===== src/rtl/uart_coe_loader.sv =====
// UART program loader: receives 8N1 bytes, packs them little-endian into 32-bit words
// and strobes them into instruction memory, then data memory, reporting busy/done/error.
module uart_coe_loader #(
  parameter int CLKS_PER_BIT   = 87,
  parameter int ADDR_WIDTH     = 14,
  parameter int IM_WORDS       = 16384,
  parameter int DM_WORDS       = 16384,
  parameter int TIMEOUT_CYCLES = 2000000
) (
  input  logic                  iUpgClock,
  input  logic                  iUpgReset,
  input  logic                  iStartReceiveCoe,
  input  logic                  iUartFromPc,
  output logic                  oWriteEnable,
  output logic                  oWriteToData,
  output logic [ADDR_WIDTH-1:0] oWriteAddress,
  output logic [31:0]           oWriteData,
  output logic                  oBusy,
  output logic                  oDone,
  output logic                  oError
);

  localparam int BIT_CW = (CLKS_PER_BIT > 1) ? $clog2(CLKS_PER_BIT) : 1;
  localparam int TO_CW  = $clog2(TIMEOUT_CYCLES + 1);

  localparam logic [BIT_CW-1:0]     BIT_LAST  = BIT_CW'(CLKS_PER_BIT - 1);
  localparam logic [BIT_CW-1:0]     HALF_LAST = BIT_CW'((CLKS_PER_BIT / 2) - 1);
  localparam logic [TO_CW-1:0]      TO_LAST   = TO_CW'(TIMEOUT_CYCLES - 1);
  localparam logic [ADDR_WIDTH-1:0] IM_LAST   = ADDR_WIDTH'(IM_WORDS - 1);
  localparam logic [ADDR_WIDTH-1:0] DM_LAST   = ADDR_WIDTH'(DM_WORDS - 1);

  typedef enum logic [1:0] {RX_IDLE, RX_START, RX_DATA, RX_STOP} rxState_t;
  typedef enum logic [1:0] {IDLE, LOAD_IM, LOAD_DM, DONE} loadState_t;

  rxState_t           rxState;
  logic               rxMeta;
  logic               rxSync;
  logic [BIT_CW-1:0]  bitTimer;
  logic [2:0]         bitIndex;
  logic [7:0]         rxByte;
  logic               byteValid;
  logic               frameError;

  loadState_t         loadState;
  logic               startQ;
  logic               startRise;
  logic [ADDR_WIDTH-1:0] addr;
  logic [1:0]         lane;
  logic [23:0]        partialWord;
  logic [TO_CW-1:0]   timeoutCount;
  logic               seenByte;

  assign startRise = iStartReceiveCoe & ~startQ;

  // The synchroniser flops reset to the idle-high level so reset never looks like a start bit.
  always_ff @(posedge iUpgClock) begin
    if (iUpgReset) begin
      rxMeta     <= 1'b1;
      rxSync     <= 1'b1;
      rxState    <= RX_IDLE;
      bitTimer   <= '0;
      bitIndex   <= '0;
      rxByte     <= '0;
      byteValid  <= 1'b0;
      frameError <= 1'b0;
    end else begin
      rxMeta     <= iUartFromPc;
      rxSync     <= rxMeta;
      byteValid  <= 1'b0;
      frameError <= 1'b0;
      case (rxState)
        RX_IDLE: begin
          bitTimer <= '0;
          bitIndex <= '0;
          if (!rxSync) rxState <= RX_START;
        end
        RX_START: begin
          if (bitTimer == HALF_LAST) begin
            bitTimer <= '0;
            rxState  <= rxSync ? RX_IDLE : RX_DATA;
          end else begin
            bitTimer <= bitTimer + 1'b1;
          end
        end
        RX_DATA: begin
          if (bitTimer == BIT_LAST) begin
            bitTimer <= '0;
            rxByte   <= {rxSync, rxByte[7:1]};
            bitIndex <= bitIndex + 1'b1;
            if (bitIndex == 3'd7) rxState <= RX_STOP;
          end else begin
            bitTimer <= bitTimer + 1'b1;
          end
        end
        RX_STOP: begin
          if (bitTimer == BIT_LAST) begin
            bitTimer <= '0;
            rxState  <= RX_IDLE;
            if (rxSync) byteValid  <= 1'b1;
            else        frameError <= 1'b1;
          end else begin
            bitTimer <= bitTimer + 1'b1;
          end
        end
        default: rxState <= RX_IDLE;
      endcase
    end
  end

  // The fourth byte of a word is merged straight into the strobe so the write lands one cycle after it.
  always_ff @(posedge iUpgClock) begin
    if (iUpgReset) begin
      startQ        <= 1'b0;
      loadState     <= IDLE;
      addr          <= '0;
      lane          <= '0;
      partialWord   <= '0;
      timeoutCount  <= '0;
      seenByte      <= 1'b0;
      oWriteEnable  <= 1'b0;
      oWriteToData  <= 1'b0;
      oWriteAddress <= '0;
      oWriteData    <= '0;
      oBusy         <= 1'b0;
      oDone         <= 1'b0;
      oError        <= 1'b0;
    end else begin
      startQ       <= iStartReceiveCoe;
      oWriteEnable <= 1'b0;
      case (loadState)
        IDLE, DONE: begin
          if (startRise) begin
            loadState    <= LOAD_IM;
            addr         <= '0;
            lane         <= '0;
            timeoutCount <= '0;
            seenByte     <= 1'b0;
            oError       <= 1'b0;
            oDone        <= 1'b0;
            oBusy        <= 1'b1;
          end
        end
        LOAD_IM, LOAD_DM: begin
          if (frameError) oError <= 1'b1;
          if (byteValid) begin
            seenByte     <= 1'b1;
            timeoutCount <= '0;
            if (lane == 2'd3) begin
              oWriteEnable  <= 1'b1;
              oWriteData    <= {rxByte, partialWord};
              oWriteAddress <= addr;
              oWriteToData  <= (loadState == LOAD_DM);
              lane          <= '0;
              if (loadState == LOAD_IM && addr == IM_LAST) begin
                loadState <= LOAD_DM;
                addr      <= '0;
              end else if (loadState == LOAD_DM && addr == DM_LAST) begin
                loadState <= DONE;
                oBusy     <= 1'b0;
                oDone     <= 1'b1;
              end else begin
                addr <= addr + 1'b1;
              end
            end else begin
              case (lane)
                2'd0:    partialWord[7:0]   <= rxByte;
                2'd1:    partialWord[15:8]  <= rxByte;
                default: partialWord[23:16] <= rxByte;
              endcase
              lane <= lane + 1'b1;
            end
          end else if (seenByte) begin
            if (timeoutCount == TO_LAST) begin
              loadState <= DONE;
              lane      <= '0;
              oBusy     <= 1'b0;
              oDone     <= 1'b1;
              oError    <= 1'b1;
            end else begin
              timeoutCount <= timeoutCount + 1'b1;
            end
          end
        end
        default: loadState <= IDLE;
      endcase
    end
  end

endmodule


===== config.mk =====
export PLATFORM = ihp-sg13g2
export DESIGN_NAME = uart_coe_loader
export DESIGN_NICKNAME = d
export VERILOG_FILES = /design/src/rtl/uart_coe_loader.sv
export SDC_FILE = /design/constraint.sdc
export NUM_CORES = 1
export LEC_CHECK = 0
export BUFFER_PORTS_ARGS = -buffer_cell sg13g2_buf_2
export CORE_ASPECT_RATIO = 0.8
export CORE_UTILIZATION = 60
export CTS_CLUSTER_SIZE = 7
export DETAILED_ROUTE_END_ITERATION = 6
export GPL_TIMING_DRIVEN = 0
export PLACE_DENSITY_LB_ADDON = 0.08
export SLEW_MARGIN = 20
export SYNTH_ARGS = -nofsm -noshare
export SYNTH_HDL_FRONTEND = slang
export SYNTH_SLANG_ARGS = --single-unit

===== constraint.sdc =====
create_clock -name iUpgClock -period 1.6 [get_ports iUpgClock]
set_input_delay 0.4 -clock iUpgClock [delete_from_list [all_inputs] [get_ports iUpgClock]]
set_output_delay 0.4 -clock iUpgClock [all_outputs]
set_load 0.02 [all_outputs]

==> impl_results.rst <==
.. list-table::
   :header-rows: 1

   * - Metric
     - Value
   * - Family with the most delay on the worst path
     - buffers and inverters
   * - Crit path top cell by count
     - sg13g2_buf_2
   * - Final estimated routing congestion in global placement
     - 0.509
   * - Violations in the final reports
     - max-fanout violations
   * - Slew headroom
     - 0.856
   * - Num ports
     - 55
   * - Data arrival time of the critical path
     - 1.77 ns
   * - Crit share post-route
     - 0.963
   * - Die span in y
     - 165 um
   * - Vias in the first global route
     - 6,250
   * - Part of the total power dissipated in the clock network
     - 0.454
   * - Classification of the worst setup path
     - reg -> reg
   * - Final ANT Viol Nets
     - 0
   * - Number of antenna cells inserted
     - 0
   * - Cell count after placement
     - 1,014
   * - Fin. Hold Viols
     - 0
   * - Fraction of power consumed by combinational cells
     - 0.035
   * - Clock network latency to the later pin of the worst-skew pair
     - 0.37 ns
   * - Number of synthesized register bits
     - 140
   * - First-pass GRT wire length
     - 42,500 um
   * - Crit path buf inv count
     - 6
   * - Worst clock skew on the final layout
     - 0.00600 ns
   * - Portion of total power attributed to sequential cells
     - 0.510
   * - Outcome
     - complete, but fails checks
   * - Routed wire length
     - 27,100 um
   * - Pin count of the biggest net entering global routing
     - 17
   * - Final core area utilization
     - 0.777
   * - Clk sink count
     - 140
   * - Half-perimeter wire length after detailed placement
     - 19,900 um
   * - Dominant register cell in the synthesized netlist
     - sg13g2_dfrbpq_1
   * - Number of search-and-repair iterations in the first detailed-routing pass
     - 4
   * - Final setup vio count
     - 0
   * - Start point of the worst min-delay path
     - iUartFromPc
   * - Average vias per placed instance
     - 5.97
   * - Worst Setup End Kind
     - flop
   * - Int Pwr
     - 0.00784 W
   * - Number of DRC markers in iteration 0
     - 442
   * - CP Launch Point
     - lane[1]$_SDFFE_PP0P_
   * - Number of buffers inserted for hold repair after clock tree synthesis
     - 0
   * - CTS Root Cell
     - sg13g2_buf_8
   * - Post-Route Setup TNS
     - 0 ns
   * - Final critical path time including I/O delays and setup
     - 1.54 ns
   * - Area share of the leading cell type in the synthesized netlist
     - 0.539
   * - Switching Share
     - 0.160
   * - Placeable core area
     - 20,900 sq um
   * - Horizontal die dimension
     - 198 um
   * - Total count of max-transition violations in the final report
     - 0
   * - Area occupied by multi-input gates
     - 5110 sq um
   * - Num rows
     - 34
   * - Reg-to-Reg Start
     - lane[1]$_SDFFE_PP0P_
   * - Main area contributors after synthesis
     - sg13g2_dfrbpq_1 (54%), sg13g2_nand2_1 (10%), sg13g2_a21oi_1 (8.0%)
   * - Starting density of the core
     - 0.610
   * - Portion of the post-synthesis area used by sequential elements
     - 0.539
   * - Yosys cell types
     - 36
   * - Instance area at placement
     - 14,500 sq um
   * - Maximum fanout along the worst path
     - 8
   * - Register area
     - 6860 sq um
   * - Worst Path Required
     - 1.82 ns
   * - CTS tree
     - built
   * - Leakage power summed over all cells
     - 395 nW
   * - Aggregate global-route resource usage
     - 0.113
   * - Floorplan die area
     - 32,700 sq um
   * - Remaining global-route overflow
     - 0
   * - Leading cell types by count after synthesis
     - sg13g2_nand2_1 (183), sg13g2_dfrbpq_1 (140), sg13g2_a21oi_1 (112), sg13g2_o21ai_1 (38), sg13g2_buf_1 (35)
   * - Cell taking the most area after synthesis
     - sg13g2_dfrbpq_1
   * - Cell-by-cell listing of the critical path
     - buf_1 > nand3_1 > buf_2 > nor2_2 > buf_2 > buf_2 > buf_1 > buf_2 > nand2_1 > a21oi_1
   * - Class of the most critical hold timing path
     - in -> reg
   * - CTS H-tree depth
     - 5
   * - Transition at the pin with the smallest max-transition slack
     - 0.360 ns
   * - Library cell with the highest instance count after synthesis
     - sg13g2_nand2_1
   * - Peak supply drop
     - 6.39 mV
   * - Maximum clock frequency
     - 0.649 GHz
   * - Total net switching power
     - 0.00150 W
   * - Cells after synthesis
     - 785
   * - Synth Warn #
     - 1
   * - Max-fanout violation count
     - 1
   * - Area overhead of the layout relative to synthesis
     - 27.3%
   * - WL/cell
     - 24.9 um
   * - Buffers from clock root to sink, at most
     - 3
   * - Number of violations of the max-capacitance limit
     - 0
   * - Slowest-stage cell, CP
     - sg13g2_dfrbpq_1
   * - Cell Pwr Density
     - 576 nW/um^2
   * - Worst hold margin
     - 0.204 ns
   * - Synthesized cell area
     - 12,700 sq um
   * - Post-synthesis area per instance
     - 16.2 sq um
   * - Startpoint class of the critical path
     - flop
   * - Number of nets in the finished design
     - 1,081
   * - Count of fill cells added during filler insertion
     - 881
   * - Drt drc
     - 0
   * - Taps Inserted
     - 0
   * - Total number of vias
     - 6,486
   * - Clock slew seen by the registers of the worst setup and hold paths
     - 0.03 ns
   * - Fraction of final layout cells with drive strength greater than 1
     - 0.144
   * - Post-route standard cell area excluding fillers
     - 16,200 sq um
   * - Number of buffers created by CTS
     - 49
   * - Antenna violations before repair
     - 0
   * - Port buffer count
     - 53
   * - Non-filler cells, final
     - 1,087
   * - Crit-path max cell delay
     - 0.17 ns
==> placed cells by master (no fill, tap or decap), types with 28 or more instances in the layout <==
cell type / count
sg13g2_tiehi: 140
sg13g2_o21ai_1: 38
sg13g2_a21oi_1: 112
sg13g2_dfrbpq_1: 140
sg13g2_buf_2: 79
sg13g2_and2_1: 28
sg13g2_nor2_1: 30
sg13g2_inv_1: 39
sg13g2_buf_1: 66
sg13g2_buf_8: 40
sg13g2_nand2_1: 183
==> routing by layer <==
metal | vias to the layer above | wire length [um] | global-route usage | part of all wire
Metal4 | 5 | 1610 | 0.00394 | 0.059
Metal5 | - | 54 | 0 | 0.0020
Metal3 | 292 | 11300 | 0.168 | 0.42
Metal2 | 2943 | 14100 | 0.298 | 0.52
Metal1 | 3246 | - | - | -
==> cell families (layout without fill, tap and decap cells) <==
group                  Yosys count  in the layout  share of synthesized area
buffers and inverters           87            250                     0.0595
multiplexers                    10             10                     0.0143
XOR/XNOR                         9              9                     0.0103
other                            1            140                   0.000570
AO/OA/AOI/OAI                  169            169                      0.127
AND/OR/NAND/NOR                369            369                      0.250
flip-flops                     140            140                      0.539
==> worst paths after layout <==
path | to | slack, ns | cells after the start
setup / recovery | oWriteAddress[9]$_SDFFE_PP0P_ | 0.06 | 10
hold / removal | rxMeta$_SDFF_PP1_ | 0.20 | 2
setup reg to reg | oWriteAddress[9]$_SDFFE_PP0P_ | 0.06 | 10
hold reg to reg | rxSync$_SDFF_PP1_ | 0.29 | 1
==> timing repair <==
item | in CTS | in global routing
resized for setup | 5 | 17
pin swaps | 2 | 8
endpoints found under the setup margin | 45 | 49
setup buffers | 4 | 8
==> area by class of cell <==
| class | instances | share of cell area |
|---|---|---|
| Buffer | 60 | 0.0376 |
| Clock buffer | 49 | 0.0928 |
| Clock inverter | 12 | 0.00403 |
| Inverter | 27 | 0.00907 |
| Multi-Input combinational cell | 557 | 0.315 |
| Sequential cell | 140 | 0.423 |
| Tie cell | 140 | 0.0627 |
| Timing Repair Buffer | 102 | 0.0553 |
==> worst reg2reg max path, stage by stage, from the launching register on <==
cell,delay [ns]
sg13g2_dfrbpq_1,0.17
sg13g2_buf_1,0.13
sg13g2_nand3_1,0.10
sg13g2_buf_2,0.14
sg13g2_nor2_2,0.11
sg13g2_buf_2,0.13
sg13g2_buf_2,0.15
sg13g2_buf_1,0.15
sg13g2_buf_2,0.15
sg13g2_nand2_1,0.08
sg13g2_a21oi_1,0.10
==> power groups by stage <==
stage | logic [W] | registers, W | clock network [W]
CTS | 0.000302 | 0.00476 | 0.00426
finish | 0.000330 | 0.00476 | 0.00424
floorplan | 0.000198 | 0.00480 | 0
global route | 0.000361 | 0.00476 | 0.00445
global placement | 0.000264 | 0.00480 | 0
detailed placement | 0.000292 | 0.00480 | 0
==> state kept, by name, summed over array words and instances (netlist names), 2 cells and up <==
| name | flops |
|---|---|
| oWriteData | 32 |
| partialWord | 24 |
| timeoutCount | 21 |
| addr | 14 |
| oWriteAddress | 14 |
| rxByte | 8 |
| bitTimer | 7 |
| bitIndex | 3 |
| lane | 2 |
| loadState | 2 |
| rxState | 2 |
==> stage by stage <==
| step | total power (W) | setup WS, ns |
|---|---|---|
| 2_1_floorplan | 0.00500 | 0.336 |
| 3_3_place_gp | 0.00506 | 0.160 |
| 3_5_place_dp | 0.00509 | -0.105 |
| 4_1_cts | 0.00932 | 0.0000643 |
| 5_1_grt | 0.00958 | -0.0205 |
| 6_report | 0.00934 | 0.0587 |
No activity file was read; power rests on OpenSTA's default activity.
